===== src/rtl/alu_pkg.sv =====
// Shared opcode encodings, FSM state type and captured-command payload for the ALU command engine.
package alu_pkg;

    localparam int unsigned ALU_SIZE  = 4;
    localparam int unsigned ALU_NREGS = 4;
    localparam int unsigned ALU_RW    = $clog2(ALU_NREGS);
    localparam int unsigned OP_W      = 3;

    localparam logic [OP_W-1:0] OP_ADD  = 3'b000;
    localparam logic [OP_W-1:0] OP_SUB  = 3'b001;
    localparam logic [OP_W-1:0] OP_AND  = 3'b010;
    localparam logic [OP_W-1:0] OP_OR   = 3'b011;
    localparam logic [OP_W-1:0] OP_XOR  = 3'b100;
    localparam logic [OP_W-1:0] OP_SHL  = 3'b101;
    localparam logic [OP_W-1:0] OP_SHR  = 3'b110;
    localparam logic [OP_W-1:0] OP_PASS = 3'b111;

    typedef enum logic [1:0] {
        IDLE = 2'd0,
        EXEC = 2'd1,
        RESP = 2'd2
    } state_t;

    // Field widths follow the package defaults that the engine parameters default to.
    typedef struct packed {
        logic [OP_W-1:0]     op;
        logic [ALU_RW-1:0]   rd;
        logic [ALU_RW-1:0]   rs1;
        logic [ALU_RW-1:0]   rs2;
        logic                imm_sel;
        logic [ALU_SIZE-1:0] imm;
    } cmd_t;

endpackage


===== src/rtl/alu_cmd_engine_if.sv =====
// Command and response valid/ready channels between an issuer and the ALU command engine.
interface alu_cmd_engine_if #(
    parameter int unsigned SIZE  = 4,
    parameter int unsigned NREGS = 4
);
    localparam int unsigned RW = $clog2(NREGS);

    logic            cmd_valid;
    logic            cmd_ready;
    logic [2:0]      cmd_op;
    logic [RW-1:0]   cmd_rd;
    logic [RW-1:0]   cmd_rs1;
    logic [RW-1:0]   cmd_rs2;
    logic            cmd_imm_sel;
    logic [SIZE-1:0] cmd_imm;

    logic            rsp_valid;
    logic            rsp_ready;
    logic [SIZE-1:0] rsp_data;
    logic            rsp_carry;
    logic [RW-1:0]   rsp_rd;

    modport master (
        output cmd_valid, cmd_op, cmd_rd, cmd_rs1, cmd_rs2, cmd_imm_sel, cmd_imm, rsp_ready,
        input  cmd_ready, rsp_valid, rsp_data, rsp_carry, rsp_rd
    );

    modport slave (
        input  cmd_valid, cmd_op, cmd_rd, cmd_rs1, cmd_rs2, cmd_imm_sel, cmd_imm, rsp_ready,
        output cmd_ready, rsp_valid, rsp_data, rsp_carry, rsp_rd
    );

endinterface


===== src/rtl/alu_datapath.sv =====
// Combinational ALU: arithmetic, logic and logical shifts on SIZE-bit operands with carry/borrow.
module alu_datapath
    import alu_pkg::*;
#(
    parameter int unsigned SIZE = ALU_SIZE
) (
    input  logic [SIZE-1:0] a,
    input  logic [SIZE-1:0] b,
    input  logic [2:0]      op,
    output logic [SIZE-1:0] result_c,
    output logic            carry_c
);

    localparam logic [SIZE-1:0] SHAMT_LIMIT = SIZE'(SIZE);

    logic [SIZE:0] sum;
    logic [SIZE:0] diff;
    logic          shift_oob;

    always_comb begin
        sum       = {1'b0, a} + {1'b0, b};
        diff      = {1'b0, a} - {1'b0, b};
        shift_oob = (b >= SHAMT_LIMIT);
        result_c  = '0;
        carry_c   = 1'b0;
        // Unknown or X opcodes fall through to the zero default.
        case (op)
            OP_ADD: begin
                result_c = sum[SIZE-1:0];
                carry_c  = sum[SIZE];
            end
            OP_SUB: begin
                result_c = diff[SIZE-1:0];
                carry_c  = diff[SIZE];
            end
            OP_AND:  result_c = a & b;
            OP_OR:   result_c = a | b;
            OP_XOR:  result_c = a ^ b;
            OP_SHL:  result_c = shift_oob ? '0 : (a << b);
            OP_SHR:  result_c = shift_oob ? '0 : (a >> b);
            OP_PASS: result_c = a;
            default: ;
        endcase
    end

endmodule


===== src/rtl/alu_cmd_engine.sv =====
// Sequential ALU command front-end: accepts a command, reads the register file, executes,
// writes back and returns the result over a held response channel.
module alu_cmd_engine
    import alu_pkg::*;
#(
    parameter int unsigned SIZE  = ALU_SIZE,
    parameter int unsigned NREGS = ALU_NREGS,
    parameter int unsigned CNT_W = 16
) (
    input  logic             clk,
    input  logic             rst,
    alu_cmd_engine_if.slave  bus,
    output logic             busy,
    output logic [CNT_W-1:0] ops_done
);

    localparam int unsigned RW = $clog2(NREGS);

    state_t          state;
    state_t          next_state;
    cmd_t            cmd_q;
    logic [SIZE-1:0] regs [NREGS];

    logic             cmd_ready_q, cmd_ready_d;
    logic             rsp_valid_q, rsp_valid_d;
    logic             busy_q, busy_d;
    logic [SIZE-1:0]  rsp_data_q;
    logic             rsp_carry_q;
    logic [RW-1:0]    rsp_rd_q;
    logic [CNT_W-1:0] ops_done_q;

    logic            cmd_fire;
    logic            rsp_fire;
    logic [RW-1:0]   rs1_idx;
    logic [RW-1:0]   rs2_idx;
    logic [RW-1:0]   rd_idx;
    logic [SIZE-1:0] op_a;
    logic [SIZE-1:0] op_b;
    logic [SIZE-1:0] alu_result;
    logic            alu_carry;

    assign cmd_fire = bus.cmd_valid && cmd_ready_q;
    assign rsp_fire = rsp_valid_q && bus.rsp_ready;

    // State register.
    always_ff @(posedge clk or posedge rst) begin
        if (rst) begin
            state <= IDLE;
        end else begin
            state <= next_state;
        end
    end

    // Next-state logic.
    always_comb begin
        next_state = state;
        case (state)
            IDLE:    if (cmd_fire) next_state = EXEC;
            EXEC:    next_state = RESP;
            RESP:    if (rsp_fire) next_state = IDLE;
            default: next_state = IDLE;
        endcase
    end

    // Output decode from the upcoming state so the registered flags line up with it.
    always_comb begin
        cmd_ready_d = 1'b0;
        rsp_valid_d = 1'b0;
        busy_d      = 1'b1;
        case (next_state)
            IDLE: begin
                cmd_ready_d = 1'b1;
                busy_d      = 1'b0;
            end
            RESP:    rsp_valid_d = 1'b1;
            default: ;
        endcase
    end

    always_ff @(posedge clk or posedge rst) begin
        if (rst) begin
            cmd_ready_q <= 1'b0;
            rsp_valid_q <= 1'b0;
            busy_q      <= 1'b0;
        end else begin
            cmd_ready_q <= cmd_ready_d;
            rsp_valid_q <= rsp_valid_d;
            busy_q      <= busy_d;
        end
    end

    // Operand fetch; register 0 always reads as zero.
    always_comb begin
        rs1_idx = RW'(cmd_q.rs1);
        rs2_idx = RW'(cmd_q.rs2);
        rd_idx  = RW'(cmd_q.rd);
        op_a    = (rs1_idx == '0) ? '0 : regs[rs1_idx];
        op_b    = (rs2_idx == '0) ? '0 : regs[rs2_idx];
        if (cmd_q.imm_sel) begin
            op_b = SIZE'(cmd_q.imm);
        end
    end

    alu_datapath #(
        .SIZE (SIZE)
    ) u_datapath (
        .a        (op_a),
        .b        (op_b),
        .op       (cmd_q.op),
        .result_c (alu_result),
        .carry_c  (alu_carry)
    );

    // Command capture, write-back, response payload and completion counter.
    always_ff @(posedge clk or posedge rst) begin
        if (rst) begin
            cmd_q       <= '0;
            rsp_data_q  <= '0;
            rsp_carry_q <= 1'b0;
            rsp_rd_q    <= '0;
            ops_done_q  <= '0;
            for (int i = 0; i < int'(NREGS); i++) begin
                regs[i] <= '0;
            end
        end else begin
            if (state == IDLE && cmd_fire) begin
                cmd_q.op      <= bus.cmd_op;
                cmd_q.rd      <= ALU_RW'(bus.cmd_rd);
                cmd_q.rs1     <= ALU_RW'(bus.cmd_rs1);
                cmd_q.rs2     <= ALU_RW'(bus.cmd_rs2);
                cmd_q.imm_sel <= bus.cmd_imm_sel;
                cmd_q.imm     <= ALU_SIZE'(bus.cmd_imm);
            end
            if (state == EXEC) begin
                if (rd_idx != '0) begin
                    regs[rd_idx] <= alu_result;
                end
                rsp_data_q  <= alu_result;
                rsp_carry_q <= alu_carry;
                rsp_rd_q    <= rd_idx;
            end
            if (state == RESP && rsp_fire) begin
                ops_done_q <= ops_done_q + CNT_W'(1);
            end
        end
    end

    assign bus.cmd_ready = cmd_ready_q;
    assign bus.rsp_valid = rsp_valid_q;
    assign bus.rsp_data  = rsp_data_q;
    assign bus.rsp_carry = rsp_carry_q;
    assign bus.rsp_rd    = rsp_rd_q;
    assign busy          = busy_q;
    assign ops_done      = ops_done_q;

endmodule

===== src/flat_wrapper.sv =====
// flat-port wrapper written by rule: the top's interface ports become plain ports
module alu_cmd_engine_flat import alu_pkg::*;
#(
    parameter int unsigned SIZE  = ALU_SIZE,
    parameter int unsigned NREGS = ALU_NREGS,
    parameter int unsigned CNT_W = 16
)
  (clk, rst, busy, ops_done, bus_cmd_valid, bus_cmd_op, bus_cmd_rd, bus_cmd_rs1, bus_cmd_rs2, bus_cmd_imm_sel, bus_cmd_imm, bus_rsp_ready, bus_cmd_ready, bus_rsp_valid, bus_rsp_data, bus_rsp_carry, bus_rsp_rd);
  alu_cmd_engine_if #(.SIZE(SIZE), .NREGS(NREGS)) bus_i ();
  input  logic clk;
  input  logic rst;
  output logic busy;
  output logic [CNT_W-1:0] ops_done;
  input wire logic [$bits(bus_i.cmd_valid)-1:0] bus_cmd_valid;
  input wire logic [$bits(bus_i.cmd_op)-1:0] bus_cmd_op;
  input wire logic [$bits(bus_i.cmd_rd)-1:0] bus_cmd_rd;
  input wire logic [$bits(bus_i.cmd_rs1)-1:0] bus_cmd_rs1;
  input wire logic [$bits(bus_i.cmd_rs2)-1:0] bus_cmd_rs2;
  input wire logic [$bits(bus_i.cmd_imm_sel)-1:0] bus_cmd_imm_sel;
  input wire logic [$bits(bus_i.cmd_imm)-1:0] bus_cmd_imm;
  input wire logic [$bits(bus_i.rsp_ready)-1:0] bus_rsp_ready;
  output wire logic [$bits(bus_i.cmd_ready)-1:0] bus_cmd_ready;
  output wire logic [$bits(bus_i.rsp_valid)-1:0] bus_rsp_valid;
  output wire logic [$bits(bus_i.rsp_data)-1:0] bus_rsp_data;
  output wire logic [$bits(bus_i.rsp_carry)-1:0] bus_rsp_carry;
  output wire logic [$bits(bus_i.rsp_rd)-1:0] bus_rsp_rd;
  assign bus_i.cmd_valid = bus_cmd_valid;
  assign bus_i.cmd_op = bus_cmd_op;
  assign bus_i.cmd_rd = bus_cmd_rd;
  assign bus_i.cmd_rs1 = bus_cmd_rs1;
  assign bus_i.cmd_rs2 = bus_cmd_rs2;
  assign bus_i.cmd_imm_sel = bus_cmd_imm_sel;
  assign bus_i.cmd_imm = bus_cmd_imm;
  assign bus_i.rsp_ready = bus_rsp_ready;
  assign bus_cmd_ready = bus_i.cmd_ready;
  assign bus_rsp_valid = bus_i.rsp_valid;
  assign bus_rsp_data = bus_i.rsp_data;
  assign bus_rsp_carry = bus_i.rsp_carry;
  assign bus_rsp_rd = bus_i.rsp_rd;
  alu_cmd_engine #(.SIZE(SIZE), .NREGS(NREGS), .CNT_W(CNT_W)) u_core (.clk(clk), .rst(rst), .bus(bus_i), .busy(busy), .ops_done(ops_done));
endmodule

===== config.mk =====
export PLATFORM = ihp-sg13g2
export DESIGN_NAME = alu_cmd_engine_flat
export DESIGN_NICKNAME = d
export VERILOG_FILES = /design/src/rtl/alu_pkg.sv /design/src/rtl/alu_cmd_engine_if.sv /design/src/rtl/alu_datapath.sv /design/src/rtl/alu_cmd_engine.sv /design/src/flat_wrapper.sv
export SDC_FILE = /design/constraint.sdc
export NUM_CORES = 1
export LEC_CHECK = 0
export BUFFER_PORTS_ARGS = -buffer_cell sg13g2_buf_1
export CAP_MARGIN = 20
export CORE_ASPECT_RATIO = 1.5
export CORE_MARGIN = 35
export CORE_UTILIZATION = 40
export DETAILED_ROUTE_END_ITERATION = 6
export SETUP_SLACK_MARGIN = 0.2
export SLEW_MARGIN = 25
export SYNTH_ARGS = -nofsm -noshare
export SYNTH_HDL_FRONTEND = slang
export SYNTH_SLANG_ARGS = --single-unit

===== constraint.sdc =====
create_clock -name clk -period 2.13 [get_ports clk]
set_clock_uncertainty 0.15 [all_clocks]
set_input_delay 0.213 -clock clk [delete_from_list [all_inputs] [get_ports clk]]
set_output_delay 0.213 -clock clk [all_outputs]
set_load 0.02 [all_outputs]

==> metrics.md, run 1 <==
| Metric | Value |
|---|---|
| Outcome | finished clean |
| P_sw | 1.625 mW |
| Syn_nets | 331 |
| Seq cells post-synth | 53 |
| Post-synthesis cell count | 313 |
| Gpl congestion | 0.5037 |
| Post-synthesis mux area share | 11.17% |
| Mapped cell area | 5458 um2 |
| Die width | 165.4 um |
| DR WL/cell | 28.27 um |
| Largest family of logic cells by synthesized area | simple AND/OR/NAND/NOR gates |
| Largest net degree at the start of global routing | 9 |
| CTS Sinks | 53 |
| Max frequency | 517.6 MHz |
| Share of cells above drive strength 1 | 12.31% |
| Initial DRC count | 194 |
| Simple-Gate Fraction of Synth Area | 19.05% |
| Die span in y | 213.1 um |
| CP Data Required Time | 2.04 ns |
| Synth cell types | 32 |
| Max-cap check violation count | 0 |
| Slew @ Worst Pin | 0.4138 ns |
| Root Buffer | buf_8 |
| Initial core utilization | 41.06% |
| VDD IR max | 0.006004 V |
| Compound-Gate Fraction of Synth Area | 11.63% |
| Global Route Usage Sum | 4.383% |
| Die ar. | 35230 um2 |
| Core Footprint | 13290 um2 |
| Cell count of the worst reg-to-reg path | 11 |
| Period minus WS final | 1.932 ns |
| CTS buffer count | 9 |
| Via/cell ratio | 6.497 |
| Syn-to-layout area delta | 14.16% |
| H-tree depth | 3 |
| Routed wire length on Metal4 | 1.052 mm |
| Leakage power total | 472.1 nW |
| Metal3 WL post-DR | 4.082 mm |
| Maximum buffer depth of the clock tree | 2 |
| Num ports | 44 |
| Pwr/cell area | 762.5 nW/um2 |
| Share of total power in the clock network | 11.6% |
| Antenna Nets Post-Route | 0 |
| Vias | 2586 |
| Metal2 wire length | 6.115 mm |
| Hold Fails Final Rpt | 0 |
| Combinational fraction of design power | 44.8% |
| CP endpoint | u_core.bus.rsp_data[3]$_DFFE_PP0P_ |
| Syn_area_per_cell | 17.44 um2 |
| Switching share of power | 34.20% |
| DR pass1 iterations | 4 |
| Number of global-route vias before repair | 2499 |
| Post-route clock period utilization | 90.70% |
| GRT overflow | 0 |
| Ys Warns | 1 |
| Worst setup startpoint | u_core.rs2_idx[1]$_DFFE_PP0P_ |
| Tap cell count | 0 |
| FF-to-FF Start | u_core.rs2_idx[1]$_DFFE_PP0P_ |
| Rows | 37 |
| Post-route insts no fill | 398 |
| Diode count | 0 |
| Initial antenna violation count | 0 |
| DR DRC count | 0 |
| Hold Crit Class | primary input to flip-flop |
| Final #Nets | 415 |
| Pwr Total | 4.751 mW |
| Max-fanout violation count | 0 |
| Sequential share of power | 43.6% |
| RSZ-0062 raised after global routing | true |
| Post-route cell area | 6231 um2 |
| Seq/Total Area, Yosys | 47.58% |
| Clock transition at path regs | 0.03 ns |
| DP Area | 5782 um2 |
| Clock Latency Late Sink | 0.18 ns |
| Reg2reg setup slack | 0.20 ns |
| Final wirelength | 11.25 mm |
| Input/output buffers | 43 |
| Crit Reg-Reg Endpoint | u_core.bus.rsp_data[3]$_DFFE_PP0P_ |
| Crit. End Element | flip-flop |
| Setup violations, final | 0 |
| First-pass GRT wire length | 17.11 mm |
| Dpl cells | 372 |
| Pint | 3.126 mW |
| Final core utilization | 46.87% |
| Post-synthesis xor/xnor area fraction | 5.319% |
| Slew margin rel. | 83.50% |
| Critical path class | flip-flop to flip-flop |
| HPWL Detailed | 8.894 mm |
| Worst setup SP type | flip-flop |
| CTS tree | built |
| Slew Limit Fails | 0 |
| Crit path max fanout | 7 |
| CP arrival | 1.84 ns |
sequential cells by signal, indices dropped and copies added (netlist names):
name	cells
u_core.regs	12
u_core.cmd_q	8
u_core.bus.rsp_rd	2
u_core.ops_done	16
u_core.bus.rsp_valid	1
u_core.state	1
u_core.rs2_idx	2
u_core.bus.rsp_data	4
u_core.rs1_idx	2
u_core.bus.cmd_ready	1
u_core.rd_idx	2
u_core.busy	1
u_core.bus.rsp_carry	1
power groups by stage:
stage / logic, mW / clock network (mW) / registers (mW)
2_1_floorplan: 1.47 / 0 / 2.07
3_3_place_gp: 1.88 / 0 / 2.07
3_5_place_dp: 1.90 / 0 / 2.08
4_1_cts: 2.00 / 0.559 / 2.07
5_1_grt: 2.34 / 0.590 / 2.11
6_report: 2.13 / 0.550 / 2.07
cell usage after synthesis (all sizes together):
cell type | instances | area share, %
dfrbpq | 53 | 48
mux2 | 33 | 11
o21ai | 31 | 5.2
nor2 | 26 | 3.5
nand2 | 24 | 3.2
and2 | 16 | 2.7
inv | 16 | 1.6
a21oi | 15 | 2.5
xnor2 | 15 | 4.0
buf | 12 | 3.6
nor3 | 11 | 1.8
a221oi | 8 | 2.1
a22oi | 7 | 1.4
nand3 | 6 | 1.0
nor2b | 6 | 1.1
and3 | 5 | 1.2
nand2b | 5 | 0.83
nand4 | 5 | 1.0
xor2 | 5 | 1.3
or4 | 4 | 1.1
nand3b | 3 | 0.70
nor4 | 3 | 0.60
a21o | 2 | 0.47
and4 | 1 | 0.27
or2 | 1 | 0.17
worst max-delay path, cell delays in order, from the launching register on:
cell and delay, ns:
dfrbpq_2 0.22, mux2_1 0.19, a221oi_1 0.19, buf_2 0.15
buf_4 0.12, nand4_1 0.16, a221oi_1 0.17, buf_2 0.13
nor2_1 0.04, a22oi_1 0.09, buf_2 0.12, mux2_1 0.10
logic make-up (layout without fill, tap and decap cells):
kind of cell	count (synthesis)	after routing
multiplexers	33	33
AO/OA/AOI/OAI	63	63
AND/OR/NAND/NOR	116	116
buffers and inverters	28	113
flip-flops	53	53
XOR/XNOR	20	20
worst min-delay path by stage:
stage                                         start  slack, ns                              end  cells past startpoint
finish                                bus_cmd_op[1]       0.04     u_core.cmd_q[12]$_DFFE_PP0P_                      3
global route                          bus_cmd_op[0]       0.03     u_core.cmd_q[11]$_DFFE_PP0P_                      3
CTS                                   bus_cmd_op[1]       0.02     u_core.cmd_q[12]$_DFFE_PP0P_                      3
detailed placement  u_core.ops_done[15]$_DFFE_PP0P_       0.12  u_core.ops_done[15]$_DFFE_PP0P_                      1
global placement    u_core.ops_done[15]$_DFFE_PP0P_       0.12  u_core.ops_done[15]$_DFFE_PP0P_                      1
floorplan                u_core.regs[1]$_DFFE_PP0P_       0.12       u_core.regs[1]$_DFFE_PP0P_                      2
metrics by stage:
stage | hold slack (ns) | TNS, ns | setup slack (ns)
after floorplan | 0.1226 | 0 | 0.2903
after global routing | 0.02880 | 0 | 0.06781
final | 0.03943 | 0 | 0.1981
after CTS | 0.02326 | 0 | 0.2024
after detailed placement | 0.1228 | -0.07065 | -0.02074
after global placement | 0.1210 | 0 | 0.005038
layer usage:
metal,GRT usage [%],part of all wire (%),vias up
Metal5,0,0,-
Metal4,0.2650,9.4,0
Metal3,5.830,36,126
Metal2,12.09,54,1148
Metal1,-,-,1312
cell type report:
cell class | count | area, um2
clock inverters | 3 | 16.33
multi-input cells | 232 | 2642
clock buffers | 9 | 212.3
fillers | 789 | 7062
inverters | 16 | 88.91
repair buffers | 85 | 671.3
flip-flops and latches | 53 | 2600
layout by cell type, fill, tap and decap left out, drive strengths merged, types with 7 or more instances in the layout:
cell type  netlist  layout
a21oi           15      15
a221oi           8       8
a22oi            7       7
and2            16      16
buf             12      94
dfrbpq          53      53
inv             16      19
mux2            33      33
nand2           24      24
nor2            26      26
nor3            11      11
o21ai           31      31
xnor2           15      15
timing repair:
item / CTS / global route
hold buffers: 0 / 0
gates cloned: 0 / 0
pin swaps: 5 / 15
gates resized for setup: 7 / 18
endpoints found under the setup margin: 16 / 17
setup buffers: 10 / 4
Power figures use the tool's default switching activity.
==> run 2: changes to the inputs <==
- REMOVE_ABC_BUFFERS: unset -> 1
==> metrics.md, run 2 (synthesis results as in run 1) <==
| Metric | Value |
|---|---|
| Outcome | finished clean |
| Via/cell ratio | 6.131 |
| Initial core utilization | 41.06% |
| Max-cap check violation count | 0 |
| Hold_buf cts | 0 |
| Max-fanout violation count | 0 |
| Reg2reg setup slack | 0.19 ns |
| Max FFs per register | 16 |
| CP Data Required Time | 2.04 ns |
| Hold Fails Final Rpt | 0 |
| Crit path max fanout | 7 |
| CTS buffer count | 9 |
| Crit. End Element | flip-flop |
| DR DRC count | 0 |
| Tap cell count | 0 |
| Slew @ Worst Pin | 0.4367 ns |
| Most frequent cells in the layout | buf_1, dfrbpq_1, o21ai_1 |
| CTS Sinks | 53 |
| Pint | 3.127 mW |
| Root Buffer | buf_8 |
| Combinational fraction of design power | 44.7% |
| Die span in y | 213.1 um |
| Diode count | 0 |
| CTS tree | built |
| Vias | 2489 |
| Num ports | 44 |
| First-pass GRT wire length | 17.11 mm |
| Final #Nets | 423 |
| CP max stage delay | 0.22 ns |
| RSZ-0062 raised after global routing | true |
| Final wirelength | 11.06 mm |
| Initial DRC count | 148 |
| Rows | 37 |
| GRT overflow | 0 |
| Largest net degree at the start of global routing | 9 |
| Worst setup SP type | flip-flop |
| Filler cells | 822 |
| DR pass1 iterations | 4 |
| Post-route insts no fill | 406 |
| Gpl congestion | 0.5241 |
| P_sw | 1.589 mW |
| Core Footprint | 13290 um2 |
| Commonest non-fill, non-tap cell in the layout | buf_1 |
| Leakage power total | 464.9 nW |
| Slew Limit Fails | 0 |
| Clock transition at path regs | 0.03 ns |
| Worst Hold Slack | 0.04724 ns |
| Critical path class | flip-flop to flip-flop |
| VDD IR max | 0.006622 V |
| Antenna Nets Post-Route | 0 |
| Maximum buffer depth of the clock tree | 2 |
| Number of global-route vias before repair | 2449 |
| Switching share of power | 33.69% |
| Hold Crit Class | primary input to flip-flop |
| Critical path cell sequence | mux2_1, a221oi_1, buf_2, buf_1, buf_1, nand3b_1, a221oi_1, buf_2, nor3_1, a22oi_1, mux2_1 |
| Pwr/cell area | 755.2 nW/um2 |
| Initial antenna violation count | 0 |
| Max frequency | 516.6 MHz |
| H-tree depth | 3 |
| Dpl cells | 375 |
| HPWL Detailed | 9.038 mm |
| Period minus WS final | 1.936 ns |
| CP arrival | 1.84 ns |
| Setup violations, final | 0 |
| Die ar. | 35230 um2 |
| Slew margin rel. | 82.58% |
| Share of total power in the clock network | 11.5% |
| Post-route clock period utilization | 90.88% |
| DR WL/cell | 27.24 um |
| Global Route Usage Sum | 4.431% |
| Syn-to-layout area delta | 14.43% |
| Share of cells above drive strength 1 | 9.852% |
| Die width | 165.4 um |
| Sequential share of power | 43.8% |
| Input/output buffers | 43 |
| Slowest library cell on the worst path | dfrbpq_2 |
| Clock Latency Late Sink | 0.17 ns |
[run 2: final cells by class]
| type | instances | area, um2 | area share [%] |
|---|---|---|---|
| repair buffers | 93 | 723.9 | 11.59 |
| clock inverters | 3 | 16.33 | 0.2615 |
| flip-flops and latches | 53 | 2598 | 41.60 |
| inverters | 16 | 90.72 | 1.453 |
| multi-input cells | 232 | 2604 | 41.69 |
| clock buffers | 9 | 212.3 | 3.399 |
[run 2: worst paths after layout]
kind | from | end | depth (start not counted)
max reg2reg | u_core.rs2_idx[1]$_DFFE_PP0P_ | u_core.regs[3]$_DFFE_PP0P_ | 11
min reg2reg | u_core.ops_done[11]$_DFFE_PP0P_ | u_core.ops_done[11]$_DFFE_PP0P_ | 1
max | u_core.rs2_idx[1]$_DFFE_PP0P_ | u_core.regs[3]$_DFFE_PP0P_ | 11
min in group asynchronous | rst | u_core.ops_done[9]$_DFFE_PP0P_ | 2
min | bus_cmd_op[1] | u_core.cmd_q[12]$_DFFE_PP0P_ | 3
max in group asynchronous | rst | u_core.bus.rsp_carry$_DFFE_PP0P_ | 4
[run 2: layer usage]
layer   vias up  track usage (%)  wire [um]  part of all wire, %
Metal1     1333                -          -                    -
Metal4        0                0        476                  4.3
Metal2     1097            12.37       6555                   59
Metal5        -                0          0                    0
Metal3       59            5.992       4028                   36
[run 2: critical path, delay by kind of cell, from the launching register on]
family / cells / cell delay [ns]
mux: 2 / 0.32
simple gates: 2 / 0.14
flops: 1 / 0.22
compound gates: 3 / 0.52
buf+inv: 4 / 0.46
[run 2: what timing repair did]
| item | 4_1_cts | 5_1_grt |
|---|---|---|
| setup buffers | 7 | 12 |
| pin swaps | 7 | 14 |
| endpoints found under the setup margin | 12 | 17 |
| resized for setup | 5 | 8 |
[run 2: power groups by stage]
stage                     Sequential [mW]  Clock [mW]  Combinational [mW]
after floorplan                      2.10           0                1.29
after global placement               2.07           0                1.87
after detailed placement             2.08           0                1.91
after CTS                            2.07       0.555                1.98
after global routing                 2.10       0.584                2.33
final                                2.07       0.542                2.11
[run 2: through the flow]
stage / TNS, ns / util, % / total power, mW / cell area (um2) / worst slack, ns
global placement: 0 / 43.67 / 3.947 / 5804 / 0.1204
global route: 0 / 46.98 / 5.021 / 6245 / 0.09383
detailed placement: 0 / 43.67 / 3.988 / 5804 / 0.04349
floorplan: -1.299 / - / 3.388 / 5260 / -0.1944
finish: 0 / 46.98 / 4.716 / 6245 / 0.1942
CTS: 0 / 45.89 / 4.605 / 6100 / 0.2001
